`src/rtl/mem_port_arbiter_if.sv`:
```
// Bundle of requester-side and memory-side signals shared by the port arbiter.
// master: the arbiter's view. slave: the view of the pipeline plus memory.
interface mem_port_arbiter_if;
  logic        if_req;
  logic [31:0] if_addr;
  logic [31:0] if_rdata;
  logic        if_valid;
  logic        if_stall;
  logic        d_req;
  logic        d_we;
  logic [31:0] d_addr;
  logic [31:0] d_wdata;
  logic [1:0]  d_size;
  logic        d_sign;
  logic [31:0] d_rdata;
  logic        d_valid;
  logic        d_error;
  logic        d_stall;
  logic        mem_req;
  logic        mem_we;
  logic [31:0] mem_addr;
  logic [31:0] mem_wdata;
  logic [3:0]  mem_be;
  logic        mem_ack;
  logic [31:0] mem_rdata;

  modport master (
    input  if_req, if_addr, d_req, d_we, d_addr, d_wdata, d_size, d_sign,
           mem_ack, mem_rdata,
    output if_rdata, if_valid, if_stall, d_rdata, d_valid, d_error, d_stall,
           mem_req, mem_we, mem_addr, mem_wdata, mem_be
  );

  modport slave (
    output if_req, if_addr, d_req, d_we, d_addr, d_wdata, d_size, d_sign,
           mem_ack, mem_rdata,
    input  if_rdata, if_valid, if_stall, d_rdata, d_valid, d_error, d_stall,
           mem_req, mem_we, mem_addr, mem_wdata, mem_be
  );
endinterface

```
`src/rtl/mem_port_arbiter.sv`:
```
// Arbitrates one single-ported memory between instruction fetch and the MEM stage,
// with byte-lane steering for stores, load extension, starvation guard and timeout.
module mem_port_arbiter #(
  parameter int STARVE_LIMIT   = 4,
  parameter int TIMEOUT_CYCLES = 64
) (
  input logic                clk,
  input logic                reset,
  mem_port_arbiter_if.master bus
);

  localparam int SW = $clog2(STARVE_LIMIT + 1);
  localparam int TW = $clog2(TIMEOUT_CYCLES + 1);

  typedef enum logic [1:0] {IDLE, BUSY_I, BUSY_D, D_ERR} state_t;

  state_t        state_q;
  logic [SW-1:0] streak_q;
  logic [TW-1:0] tmo_q;
  logic [1:0]    size_q;
  logic          sign_q;
  logic [1:0]    off_q;
  logic [31:0]   if_rdata_q;
  logic          if_valid_q;
  logic [31:0]   d_rdata_q;
  logic          d_valid_q;
  logic          d_error_q;
  logic          mem_req_q;
  logic          mem_we_q;
  logic [31:0]   mem_addr_q;
  logic [31:0]   mem_wdata_q;
  logic [3:0]    mem_be_q;

  logic          streak_full;
  logic          grant_d;
  logic          grant_i;
  logic          d_bad;
  logic [TW-1:0] tmo_d;
  logic          tmo_hit;
  logic [3:0]    be_d;
  logic [31:0]   wdata_d;
  logic [31:0]   load_d;
  logic [7:0]    rd_lane [4];
  logic [7:0]    byte_sel;
  logic [15:0]   half_sel;
  logic          unused_bits;

  // Fetch only overrides a pending data request once data has used up its streak.
  assign streak_full = (streak_q == SW'(STARVE_LIMIT));
  assign grant_d     = bus.d_req && !(streak_full && bus.if_req);
  assign grant_i     = bus.if_req && !grant_d;
  assign d_bad       = (bus.d_size == 2'b11) ||
                       (bus.d_size == 2'b01 && bus.d_addr[0]) ||
                       (bus.d_size == 2'b10 && bus.d_addr[1:0] != 2'b00);
  assign tmo_d       = tmo_q + TW'(1);
  assign tmo_hit     = (tmo_d == TW'(TIMEOUT_CYCLES));
  assign unused_bits = ^bus.if_addr[1:0];

  always_comb begin
    be_d    = 4'b1111;
    wdata_d = bus.d_wdata;
    case (bus.d_size)
      2'b00: begin
        be_d    = 4'b0001 << bus.d_addr[1:0];
        wdata_d = {4{bus.d_wdata[7:0]}};
      end
      2'b01: begin
        be_d    = 4'b0011 << bus.d_addr[1:0];
        wdata_d = {2{bus.d_wdata[15:0]}};
      end
      default: ;
    endcase
  end

  for (genvar gi = 0; gi < 4; gi++) begin : g_lane
    assign rd_lane[gi] = bus.mem_rdata[8*gi +: 8];
  end

  assign byte_sel = rd_lane[off_q];
  assign half_sel = off_q[1] ? bus.mem_rdata[31:16] : bus.mem_rdata[15:0];

  always_comb begin
    load_d = bus.mem_rdata;
    case (size_q)
      2'b00:   load_d = {{24{sign_q & byte_sel[7]}}, byte_sel};
      2'b01:   load_d = {{16{sign_q & half_sel[15]}}, half_sel};
      default: ;
    endcase
  end

  always_ff @(posedge clk) begin
    if (reset) begin
      state_q     <= IDLE;
      streak_q    <= '0;
      tmo_q       <= '0;
      size_q      <= '0;
      sign_q      <= 1'b0;
      off_q       <= '0;
      if_rdata_q  <= '0;
      if_valid_q  <= 1'b0;
      d_rdata_q   <= '0;
      d_valid_q   <= 1'b0;
      d_error_q   <= 1'b0;
      mem_req_q   <= 1'b0;
      mem_we_q    <= 1'b0;
      mem_addr_q  <= '0;
      mem_wdata_q <= '0;
      mem_be_q    <= '0;
    end else begin
      if_valid_q <= 1'b0;
      d_valid_q  <= 1'b0;
      d_error_q  <= 1'b0;
      if (!bus.if_req) streak_q <= '0;
      case (state_q)
        IDLE: begin
          tmo_q <= '0;
          if (grant_d) begin
            if (bus.if_req && !streak_full) streak_q <= streak_q + SW'(1);
            size_q <= bus.d_size;
            sign_q <= bus.d_sign;
            off_q  <= bus.d_addr[1:0];
            if (d_bad) begin
              state_q <= D_ERR;
            end else begin
              state_q     <= BUSY_D;
              mem_req_q   <= 1'b1;
              mem_we_q    <= bus.d_we;
              mem_addr_q  <= {bus.d_addr[31:2], 2'b00};
              mem_be_q    <= bus.d_we ? be_d : 4'b1111;
              mem_wdata_q <= wdata_d;
            end
          end else if (grant_i) begin
            streak_q   <= '0;
            state_q    <= BUSY_I;
            mem_req_q  <= 1'b1;
            mem_we_q   <= 1'b0;
            mem_addr_q <= {bus.if_addr[31:2], 2'b00};
            mem_be_q   <= 4'b1111;
          end
        end
        BUSY_I: begin
          if (bus.mem_ack || tmo_hit) begin
            // A stuck fetch completes with a NOP so the pipeline keeps moving.
            if_rdata_q <= bus.mem_ack ? bus.mem_rdata : 32'h0000_0013;
            if_valid_q <= 1'b1;
            mem_req_q  <= 1'b0;
            state_q    <= IDLE;
          end else begin
            tmo_q <= tmo_d;
          end
        end
        BUSY_D: begin
          if (bus.mem_ack) begin
            if (!mem_we_q) d_rdata_q <= load_d;
            d_valid_q <= 1'b1;
            mem_req_q <= 1'b0;
            state_q   <= IDLE;
          end else if (tmo_hit) begin
            d_rdata_q <= '0;
            d_valid_q <= 1'b1;
            d_error_q <= 1'b1;
            mem_req_q <= 1'b0;
            state_q   <= IDLE;
          end else begin
            tmo_q <= tmo_d;
          end
        end
        D_ERR: begin
          d_rdata_q <= '0;
          d_valid_q <= 1'b1;
          d_error_q <= 1'b1;
          state_q   <= IDLE;
        end
        default: state_q <= IDLE;
      endcase
    end
  end

  assign bus.if_rdata  = if_rdata_q;
  assign bus.if_valid  = if_valid_q;
  assign bus.if_stall  = bus.if_req && !if_valid_q;
  assign bus.d_rdata   = d_rdata_q;
  assign bus.d_valid   = d_valid_q;
  assign bus.d_error   = d_error_q;
  assign bus.d_stall   = bus.d_req && !d_valid_q;
  assign bus.mem_req   = mem_req_q;
  assign bus.mem_we    = mem_we_q;
  assign bus.mem_addr  = mem_addr_q;
  assign bus.mem_wdata = mem_wdata_q;
  assign bus.mem_be    = mem_be_q;

endmodule

```
`src/flat_wrapper.sv`:
```
// flat-port wrapper written by rule: the top's interface ports become plain ports
module mem_port_arbiter_flat 
#(
  parameter int STARVE_LIMIT   = 4,
  parameter int TIMEOUT_CYCLES = 64
)
  (clk, reset, bus_if_req, bus_if_addr, bus_d_req, bus_d_we, bus_d_addr, bus_d_wdata, bus_d_size, bus_d_sign, bus_mem_ack, bus_mem_rdata, bus_if_rdata, bus_if_valid, bus_if_stall, bus_d_rdata, bus_d_valid, bus_d_error, bus_d_stall, bus_mem_req, bus_mem_we, bus_mem_addr, bus_mem_wdata, bus_mem_be);
  mem_port_arbiter_if bus_i ();
  input logic clk;
  input logic reset;
  input wire logic [$bits(bus_i.if_req)-1:0] bus_if_req;
  input wire logic [$bits(bus_i.if_addr)-1:0] bus_if_addr;
  input wire logic [$bits(bus_i.d_req)-1:0] bus_d_req;
  input wire logic [$bits(bus_i.d_we)-1:0] bus_d_we;
  input wire logic [$bits(bus_i.d_addr)-1:0] bus_d_addr;
  input wire logic [$bits(bus_i.d_wdata)-1:0] bus_d_wdata;
  input wire logic [$bits(bus_i.d_size)-1:0] bus_d_size;
  input wire logic [$bits(bus_i.d_sign)-1:0] bus_d_sign;
  input wire logic [$bits(bus_i.mem_ack)-1:0] bus_mem_ack;
  input wire logic [$bits(bus_i.mem_rdata)-1:0] bus_mem_rdata;
  output wire logic [$bits(bus_i.if_rdata)-1:0] bus_if_rdata;
  output wire logic [$bits(bus_i.if_valid)-1:0] bus_if_valid;
  output wire logic [$bits(bus_i.if_stall)-1:0] bus_if_stall;
  output wire logic [$bits(bus_i.d_rdata)-1:0] bus_d_rdata;
  output wire logic [$bits(bus_i.d_valid)-1:0] bus_d_valid;
  output wire logic [$bits(bus_i.d_error)-1:0] bus_d_error;
  output wire logic [$bits(bus_i.d_stall)-1:0] bus_d_stall;
  output wire logic [$bits(bus_i.mem_req)-1:0] bus_mem_req;
  output wire logic [$bits(bus_i.mem_we)-1:0] bus_mem_we;
  output wire logic [$bits(bus_i.mem_addr)-1:0] bus_mem_addr;
  output wire logic [$bits(bus_i.mem_wdata)-1:0] bus_mem_wdata;
  output wire logic [$bits(bus_i.mem_be)-1:0] bus_mem_be;
  assign bus_i.if_req = bus_if_req;
  assign bus_i.if_addr = bus_if_addr;
  assign bus_i.d_req = bus_d_req;
  assign bus_i.d_we = bus_d_we;
  assign bus_i.d_addr = bus_d_addr;
  assign bus_i.d_wdata = bus_d_wdata;
  assign bus_i.d_size = bus_d_size;
  assign bus_i.d_sign = bus_d_sign;
  assign bus_i.mem_ack = bus_mem_ack;
  assign bus_i.mem_rdata = bus_mem_rdata;
  assign bus_if_rdata = bus_i.if_rdata;
  assign bus_if_valid = bus_i.if_valid;
  assign bus_if_stall = bus_i.if_stall;
  assign bus_d_rdata = bus_i.d_rdata;
  assign bus_d_valid = bus_i.d_valid;
  assign bus_d_error = bus_i.d_error;
  assign bus_d_stall = bus_i.d_stall;
  assign bus_mem_req = bus_i.mem_req;
  assign bus_mem_we = bus_i.mem_we;
  assign bus_mem_addr = bus_i.mem_addr;
  assign bus_mem_wdata = bus_i.mem_wdata;
  assign bus_mem_be = bus_i.mem_be;
  mem_port_arbiter #(.STARVE_LIMIT(STARVE_LIMIT), .TIMEOUT_CYCLES(TIMEOUT_CYCLES)) u_core (.clk(clk), .reset(reset), .bus(bus_i));
endmodule
```
`config.mk`:
```
export PLATFORM = ihp-sg13g2
export DESIGN_NAME = mem_port_arbiter_flat
export DESIGN_NICKNAME = d
export VERILOG_FILES = /design/src/rtl/mem_port_arbiter_if.sv /design/src/rtl/mem_port_arbiter.sv /design/src/flat_wrapper.sv
export SDC_FILE = /design/constraint.sdc
export NUM_CORES = 1
export LEC_CHECK = 0
export BUFFER_PORTS_ARGS = -buffer_cell sg13g2_buf_4
export CAP_MARGIN = 30
export CORE_ASPECT_RATIO = 0.5
export CORE_UTILIZATION = 53
export CTS_CLUSTER_DIAMETER = 60
export DETAILED_ROUTE_END_ITERATION = 6
export PLACE_DENSITY = 0.83
export SETUP_SLACK_MARGIN = 0.05
export SLEW_MARGIN = 10
export SYNTH_ARGS = -nofsm -noshare
export SYNTH_HDL_FRONTEND = slang
export SYNTH_SLANG_ARGS = --single-unit
```
`constraint.sdc`:
```
create_clock -name clk -period 1.25 [get_ports clk]
set_input_delay 0.1875 -clock clk [delete_from_list [all_inputs] [get_ports clk]]
set_output_delay 0.1875 -clock clk [all_outputs]
set_load 0.01 [all_outputs]
```
==> impl_metrics.toml, run 1 <==
[run_status]
outcome = "finished, violations left"
violations = "fanout limit"

[clock_network]
cts.sinks = 152
clk_pin_slew_worst_paths_ps = 30
cts_tree = "done"
clk_latency_ps = 370
cts_buffers = 49
cts-root-buf = "buf_8"
htree_levels = 5
clockBufferDepth = 3

[setup_path]
startpoint_type = "flip-flop"
crit_required_ps = 1470
crit_type = "flip-flop to flip-flop"
crit_chain = "nor2b_2, a221oi_1, nand2b_2, buf_8, buf_4, nor2_1, nor3_1"
reg2reg_slack_ps = 50
cpMaxStageDelayCell = "a221oi_1"
crit_fanout = 8
cpLargestDelayFamily = "simple AND/OR/NAND/NOR gates"
worstReg2RegEnd = "u_core.bus.mem_addr[6]"
path_buf_inv = 2
reg2reg_depth = 7
max_stage_delay_ps = 250
crit_arrival_ps = 1420
worstReg2RegStart = "u_core.streak_q[2]"
endpoint_kind = "flip-flop"

[timing]
worst_pin_slew_ps = 245.9
slew_violations = 0
relSlewSlack_pct = 90.19
hold_viol = 0
skew_ps = 9.530
layout_min_cycle_time_ps = 1198
fmax_ghz = 0.8348
fin_crit_sh_pct = 95.83
setup_tns_ps = 0
finalSetupViolCount = 0
finalWorstSetupSlack_ps = 52.15
rsz0062_at_grt = "true"
drv_fanout = 1

[min_path]
hold_depth = 3
min-delay-start = "bus_d_wdata[2]"
hold_path_class = "input pin to flip-flop"
min_to = "u_core.bus.mem_wdata[2]"

[floorplanning]
num_rows = 30
ios = 276
initial_core_util_pct = 54.71
dieArea_um2 = 40740
die_w_um = 268.5
nWellTaps = 0
core_area_um2 = 26400
die_y_um = 151.7

[logic_synthesis]
synth_top_area_share_pct = 51.55
synth_cells = 846
syn_area_per_cell_um2 = 17.07
synthTopCellsByArea = "dfrbpq_1 (52%), mux2_1 (6.5%), nor2_1 (6.2%)"
synth_flop_cell = "dfrbpq_1"
synth_area_um2 = 14440
synth-warning-count = 1
ys_ff_latch = 152
yosys.cell_count.top_type = "dfrbpq_1"
ys_types = 35
synth-seq-area-share_pct = 51.55
yosysTopAreaCell = "dfrbpq_1"
synth.top_cells.by_count = "dfrbpq_1 (152), nor2_1 (124), nand2_1 (75), a21oi_1 (72), a21o_1 (55)"

[final_layout]
layout-drive-gt1-share_pct = 29.89
syn_to_final_growth_pct = 49.87
fillers = 1008
num_antenna_cells = 0
multi_input_area_um2 = 6182
sequential_cell_area_um2 = 7461
nets = 1516

[routing]
wl_per_cell_um = 27.10
wl_um = 37540
drtPass1Iterations = 7
drc = 0
vias = 7656
vias_per_cell = 5.528
drtIter0Drc = 444
antenna_left = 0

[placed_design]
hpwlAfterDp_um = 29890
dp_slack_ps = -8.267
port_buffers = 271
gp_congestion = 0.5621

[power]
power_density_nw_per_um2 = 661.4
fin_total_pwr_mw = 14.32
ir_worst_vdd_v = 0.006416
p_leak_nw = 498.1

[grt]
grt_overflow = 0
grt_pass1_wl_um = 56680
antenna_found_initial = 0
track_usage_pct = 11.94
grt_start_max_net_pins = 17
grt_pass1_vias = 7743

[job]
maxCapViolations = 0
## kinds of logic after synthesis
| family | synth area share, % |
|---|---|
| and+or+nand+nor | 21.20 |
| AOI/OAI and AO/OA | 14.04 |
| DFF | 51.55 |
| buffers and inverters | 5.967 |
| muxes | 6.532 |
| xor gates and xnor gates | 0.6029 |
| other | 0.1005 |
## through the flow
step	instances	hold slack, ps	instance area, um2	utilization [%]
final	1385	15.34	21650	82.00
after global placement	1307	267.3	19730	74.72
after CTS	1374	1.170	21430	81.18
after floorplan	998	256.4	15550	-
after detailed placement	1307	283.7	19730	74.72
after global routing	1385	6.808	21650	82.00
## worst reg2reg max path, stage by stage, from the launching register on
cell	delay, ps
dfrbpq_2	200
nor2b_2	100
a221oi_1	250
nand2b_2	180
buf_8	90
buf_4	110
nor2_1	50
nor3_1	90
## worst max path at each step
stage,startpoint,endpoint,slack (ps),cells after the start
CTS,u_core.state_q[1],u_core.bus.d_rdata[29],60,5
floorplan,u_core.tmo_q[1],u_core.bus.if_rdata[21],140,7
detailed placement,bus_d_addr[0],u_core.bus.mem_addr[6],-8,8
global placement,u_core.state_q[1],u_core.bus.mem_addr[8],40,7
finish,u_core.streak_q[2],u_core.bus.mem_addr[6],50,7
global route,u_core.streak_q[2],u_core.bus.mem_addr[19],10,7
## sequential cells by signal, indices dropped and copies added, names as in the netlist
name / cells
u_core.bus.d_rdata: 32
u_core.bus.if_rdata: 32
u_core.bus.mem_wdata: 32
u_core.bus.mem_addr: 30
u_core.tmo_q: 7
u_core.bus.mem_be: 4
u_core.streak_q: 3
u_core.off_q: 2
u_core.size_q: 2
u_core.state_q: 2
u_core.bus.d_error: 1
u_core.bus.d_valid: 1
u_core.bus.if_valid: 1
u_core.bus.mem_req: 1
u_core.bus.mem_we: 1
u_core.sign_q: 1
## cell type report
| type | count | area share (%) |
|---|---|---|
| clock buffer | 49 | 6.948 |
| clock inverter | 8 | 0.2012 |
| inverter | 18 | 0.4526 |
| multi-input combinational | 605 | 28.56 |
| sequential | 152 | 34.46 |
| tie | 154 | 5.163 |
| timing repair buffer | 399 | 24.21 |
## metal layers
metal,global-route usage (%),vias to the layer above,routed length [um]
Metal1,-,3925,-
Metal2,33.60,3469,22160
Metal3,15.44,262,13350
Metal4,0.9118,0,2026
Metal5,0,-,0
## layout by cell type (no fill, tap or decap), drive strengths merged
cell	netlist	layout
nor2b	29	29
tielo	1	2
tiehi	1	152
nand4	2	2
dfrbpq	152	152
mux2	52	52
dlygate4sd3	0	2
nor2	126	126
nand2	76	76
and2	32	32
a21o	55	55
nand3b	4	4
nand3	3	3
a21oi	73	73
inv	18	26
xnor2	5	5
xor2	1	1
or2	2	2
a221oi	13	13
nand2b	9	9
or3	2	2
a22oi	6	6
and3	2	2
nor3	61	61
buf	69	446
and4	7	7
o21ai	45	45
## power breakdown
group / total [mW] / internal, mW / switching, mW
sequential: 7.09 / 6.96 / 0.122
clock: 5.50 / 3.81 / 1.70
combinational: 1.73 / 0.904 / 0.822
## repair_timing
item | in CTS | in global routing
pin swaps | 4 | 10
endpoints found under the hold margin | 2 | 0
hold buffers | 2 | 0
gates resized for setup | 12 | 34
setup buffers | 8 | 11
endpoints found under the setup margin | 69 | 117
Power figures use the tool's default switching activity.
==> run 2, diff against run 1 <==
--- a/config.mk
+++ b/config.mk
@@ -12,6 +12,7 @@
 export CTS_CLUSTER_DIAMETER = 60
 export DETAILED_ROUTE_END_ITERATION = 6
 export PLACE_DENSITY = 0.83
+export RECOVER_POWER = 50
 export SETUP_SLACK_MARGIN = 0.05
 export SLEW_MARGIN = 10
 export SYNTH_ARGS = -nofsm -noshare
==> run 2 against run 1 <==
  * The run still ends with fanout limit unresolved
  * Power is 0.91% lower
  * Clock power about the same
  * Final area fell by 2.8%
  * Combinational power down 7%
  * Sequential cell count unchanged
  * Global-route usage is the same
  * Worst hold slack worse by 2.0 ps
  * Critical path depth unchanged
  * Critical path type unchanged
  * Highest routed layer is now Metal5
==> impl_metrics.toml, run 2 (synthesized netlist as in run 1, its figures left out) <==
[routing]
vias_per_cell = 5.536
wl_um = 37630
drc = 0
drtIter0Drc = 475
vias = 7668
drtPass1Iterations = 7
antenna_left = 0
wl_per_cell_um = 27.17

[setup_path]
crit_fanout = 6
crit_chain = "mux2_1, mux2_1, nand3_1, buf_4, buf_2, a21oi_1, a21o_1"
startpoint_type = "flip-flop"
cp_common_cell = "mux2_1"
crit_arrival_ps = 1400
cpMaxStageDelayCell = "dfrbpq_2"
endpoint_kind = "flip-flop"
max_stage_delay_ps = 210
crit_type = "flip-flop to flip-flop"
crit_required_ps = 1500

[clock_network]
cts_tree = "done"
htree_levels = 5
cts_buffers = 49
clk_pin_slew_worst_paths_ps = 30
clockBufferDepth = 3
clk_latency_ps = 370
cts.sinks = 152
cts-root-buf = "buf_8"

[placed_design]
hpwlAfterDp_um = 29890
gp_congestion = 0.5621
port_buffers = 271

[power]
power_density_nw_per_um2 = 674.2
fin_total_pwr_mw = 14.19
ir_worst_vdd_v = 0.006651
p_leak_nw = 507.7

[floorplanning]
nWellTaps = 0
ios = 276
die_w_um = 268.5
initial_core_util_pct = 54.71
die_y_um = 151.7
dieArea_um2 = 40740
num_rows = 30
core_area_um2 = 26400

[timing]
skew_ps = 8.736
drv_fanout = 1
finalSetupViolCount = 0
hold_viol = 0
fmax_ghz = 0.8635
rsz0062_at_grt = "true"
setup_tns_ps = 0
worst_pin_slew_ps = 224.9
relSlewSlack_pct = 91.03
fin_crit_sh_pct = 92.65
finalHoldWorstSlack_ps = 13.32
layout_min_cycle_time_ps = 1158
slew_violations = 0

[min_path]
hold_path_class = "input pin to flip-flop"

[final_layout]
nets = 1516
finalCoreUtilization_pct = 79.71
final_cell_mix = "buf_4 (169), buf_1 (159), tiehi (152)"
num_antenna_cells = 0
final_common_cell = "buf_4"
syn_to_final_growth_pct = 45.69
layout-drive-gt1-share_pct = 21.59

[run_status]
outcome = "finished, violations left"
violations = "fanout limit"

[grt]
grt_start_max_net_pins = 17
grt_pass1_vias = 7743
antenna_found_initial = 0
grt_pass1_wl_um = 56680
grt_overflow = 0
track_usage_pct = 11.94

[job]
maxCapViolations = 0
run 2: cell count changes in the layout (fill, tap and decap cells not counted):
cell	change
buf_4	-114
dlygate4sd2_1	+31
buf_2	-1
buf_1	+84
run 2: repair_timing:
action,CTS,global route
pin swaps,4,10
hold buffers,2,0
gates resized for setup,12,34
endpoints found under the hold margin,2,0
setup buffers,8,11
endpoints found under the setup margin,69,117
run 2: final cells by class:
type                            count  area, um2
Sequential cell                   152       7461
Clock inverter                      8      43.55
Inverter                           18      97.98
Tie cell                          154       1118
Fill cell                        1071       5356
Timing Repair Buffer              399       4638
Clock buffer                       49       1504
Multi-Input combinational cell    605       6182
run 2: worst max-delay path, delay by kind of cell, from the launching register on:
family | cells | cell delay (ps)
compound gates | 2 | 230
buf+inv | 2 | 220
flops | 1 | 210
mux | 2 | 320
simple gates | 1 | 50
run 2: routing by layer:
metal   GRT usage, %  wire [um]  vias to the layer above  share of wire [%]
Metal1             -          -                     3926                  -
Metal3         15.44      13390                      273                 36
Metal2         33.60      22060                     3464                 59
Metal4        0.9118       2148                        5                5.7
Metal5             0         32                        -              0.085
run 2: worst paths after layout:
check | from | to | slack, ps | depth (start not counted)
hold reg to reg | u_core.bus.d_rdata[6] | u_core.bus.d_rdata[6] | 280 | 2
setup / recovery | u_core.off_q[1] | u_core.bus.d_rdata[18] | 90 | 7
hold / removal | bus_d_wdata[2] | u_core.bus.mem_wdata[2] | 10 | 3
setup reg to reg | u_core.off_q[1] | u_core.bus.d_rdata[18] | 90 | 7
run 2: metrics by stage:
stage	setup WS [ps]	cell area [um2]	cells
after floorplan	137.7	15550	998
after global placement	38.37	19730	1307
after detailed placement	-8.267	19730	1307
after CTS	59.38	21430	1374
after global routing	9.812	21040	1385
final	91.88	21040	1385
run 2: report_power, final:
| group | internal, mW | total (mW) | switching (mW) |
|---|---|---|---|
| clock | 3.81 | 5.51 | 1.70 |
| sequential | 6.96 | 7.07 | 0.108 |
| combinational | 0.788 | 1.61 | 0.821 |
==> run 3, diff against run 2 <==
--- a/config.mk
+++ b/config.mk
@@ -7,11 +7,11 @@
 export LEC_CHECK = 0
 export BUFFER_PORTS_ARGS = -buffer_cell sg13g2_buf_4
 export CAP_MARGIN = 30
-export CORE_ASPECT_RATIO = 0.5
-export CORE_UTILIZATION = 53
+export CORE_ASPECT_RATIO = 0.75
+export CORE_UTILIZATION = 47
 export CTS_CLUSTER_DIAMETER = 60
 export DETAILED_ROUTE_END_ITERATION = 6
-export PLACE_DENSITY = 0.83
+export PLACE_DENSITY = 0.78
 export RECOVER_POWER = 50
 export SETUP_SLACK_MARGIN = 0.05
 export SLEW_MARGIN = 10
==> constraint.sdc (replaced) <==
create_clock -name clk -period 1 [get_ports clk]
set_input_delay 0.15 -clock clk [delete_from_list [all_inputs] [get_ports clk]]
set_output_delay 0.15 -clock clk [all_outputs]
set_load 0.01 [all_outputs]
==> run 3 against run 2 <==
  * The run ends with fanout limit, setup timing unresolved
  * Via count is 13% higher
  * Setup slack got worse by 230 ps
  * Final area up 17%
  * Core utilization up 3.3 points
  * Register-to-register slack lost 230 ps
  * Final cell count grew 8.1%
  * Global-route usage is 0.43 points higher
  * Critical endpoint is now u_core.bus.mem_addr[25]
==> impl_metrics.toml, run 3 (synthesized netlist as in run 1, its figures left out) <==
[clock_network]
cts_buffers = 49
cts-root-buf = "buf_8"
htree_levels = 5
clk_pin_slew_worst_paths_ps = 30
cts_tree = "done"
clockBufferDepth = 3
cts.sinks = 152
clk_latency_ps = 380

[placed_design]
dp_slack_ps = -334.1
port_buffers = 271
gp_congestion = 0.5439
hpwlAfterDp_um = 32410

[floorplanning]
initial_core_util_pct = 48.49
dieArea_um2 = 44360
nWellTaps = 0
die_y_um = 186.8
num_rows = 39
die_w_um = 237.4
core_area_um2 = 29790
ios = 276

[final_layout]
syn_to_final_growth_pct = 71.12
nets = 1627
layout-drive-gt1-share_pct = 39.35
finalCoreUtilization_pct = 82.97
final_common_cell = "buf_4"
final_cell_mix = "buf_4 (204), buf_1 (158), tiehi (152)"
num_antenna_cells = 0

[min_path]
hold_path_class = "input pin to flip-flop"

[setup_path]
cpMaxStageDelayCell = "a221oi_1"
endpoint_kind = "flip-flop"
startpoint_type = "flip-flop"
crit_arrival_ps = 1360
max_stage_delay_ps = 210
crit_chain = "nor2b_2, a221oi_1, nand2b_2, buf_8, buf_16, nor2_2, nor3_2"
crit_type = "flip-flop to flip-flop"
crit_required_ps = 1230
crit_fanout = 8

[routing]
wl_per_cell_um = 31.95
antenna_left = 0
vias_per_cell = 5.773
wl_um = 47840
drtIter0Drc = 586
vias = 8642
drc = 0
drtPass1Iterations = 5

[timing]
relSlewSlack_pct = 88.59
skew_ps = 13.55
fin_crit_sh_pct = 113.4
finalSetupViolCount = 131
slew_violations = 0
hold_viol = 0
drv_fanout = 1
layout_min_cycle_time_ps = 1134
rsz0062_at_grt = "true"
worst_pin_slew_ps = 286.1
finalWorstSetupSlack_ps = -133.8
fmax_ghz = 0.8820
setup_tns_ps = -10340

[power]
p_leak_nw = 590.6
fin_total_pwr_mw = 18.98
ir_worst_vdd_v = 0.01511
power_density_nw_per_um2 = 767.8

[grt]
grt_overflow = 0
grt_pass1_wl_um = 62360
grt_pass1_vias = 8527
grt_start_max_net_pins = 17
antenna_found_initial = 0
track_usage_pct = 12.38

[run_status]
violations = "fanout limit, setup timing"
outcome = "finished, violations left"

[job]
maxCapViolations = 0
[run 3: cell count changes in the layout (fill, tap and decap cells not counted), moves of 35 or more]
| cell | previous run | this run |
|---|---|---|
| nand2_2 | 1 | 40 |
| nand2_1 | 75 | 36 |
| buf_4 | 169 | 204 |
| nor2_2 | 3 | 100 |
| nor2_1 | 123 | 26 |
[run 3: per-stage QoR]
step | cells | hold WS [ps] | area, um2
after detailed placement | 1374 | 272.3 | 20890
after global placement | 1374 | 269.2 | 20890
after CTS | 1488 | 7.405 | 24100
after global routing | 1497 | 0.8714 | 24720
after floorplan | 998 | 253.2 | 15980
final | 1497 | 28.32 | 24720
[run 3: repair_timing]
item                                    4_1_cts  5_1_grt
hold buffers                                 28        3
resized for setup                           149      110
endpoints found under the hold margin        34        3
pin swaps                                   100       77
setup buffers                                29       16
endpoints found under the setup margin      141      151
[run 3: layer usage]
layer   part of all wire (%)  vias up  track usage [%]  routed length, um
Metal1                     -     4154                -                  -
Metal2                    54     4117            30.97              25800
Metal3                    41      369            19.59              19550
Metal4                   5.2        2           0.1292               2480
Metal5                0.0042        -                0                  2
[run 3: power breakdown]
group	internal, mW	switching [mW]
clock	4.78	2.23
sequential	8.70	0.177
combinational	1.67	1.41
total	15.2	3.82
[run 3: area by class of cell]
cell class | instances | area, um2
flip-flops and latches | 152 | 7464
repair buffers | 510 | 7395
multi-input cells | 605 | 7087
fillers | 1010 | 5073
clock buffers | 50 | 1511
tie cells | 154 | 1118
inverters | 18 | 97.98
clock inverters | 8 | 43.55
[run 3: path summary, 6_finish.rpt]
check                           startpoint  cells after the start                       end  slack [ps]
hold / removal           bus_mem_rdata[14]                      3   u_core.bus.if_rdata[14]          30
hold reg to reg   u_core.bus.mem_wdata[19]                      2  u_core.bus.mem_wdata[19]         300
setup reg to reg        u_core.streak_q[2]                      7   u_core.bus.mem_addr[25]        -130
setup / recovery        u_core.streak_q[2]                      7   u_core.bus.mem_addr[25]        -130
[run 3: critical path: cells and delay by family, from the launching register on]
kind,cells,cell delay (ps)
flops,1,180
simple gates,4,410
buf+inv,2,190
compound gates,1,210
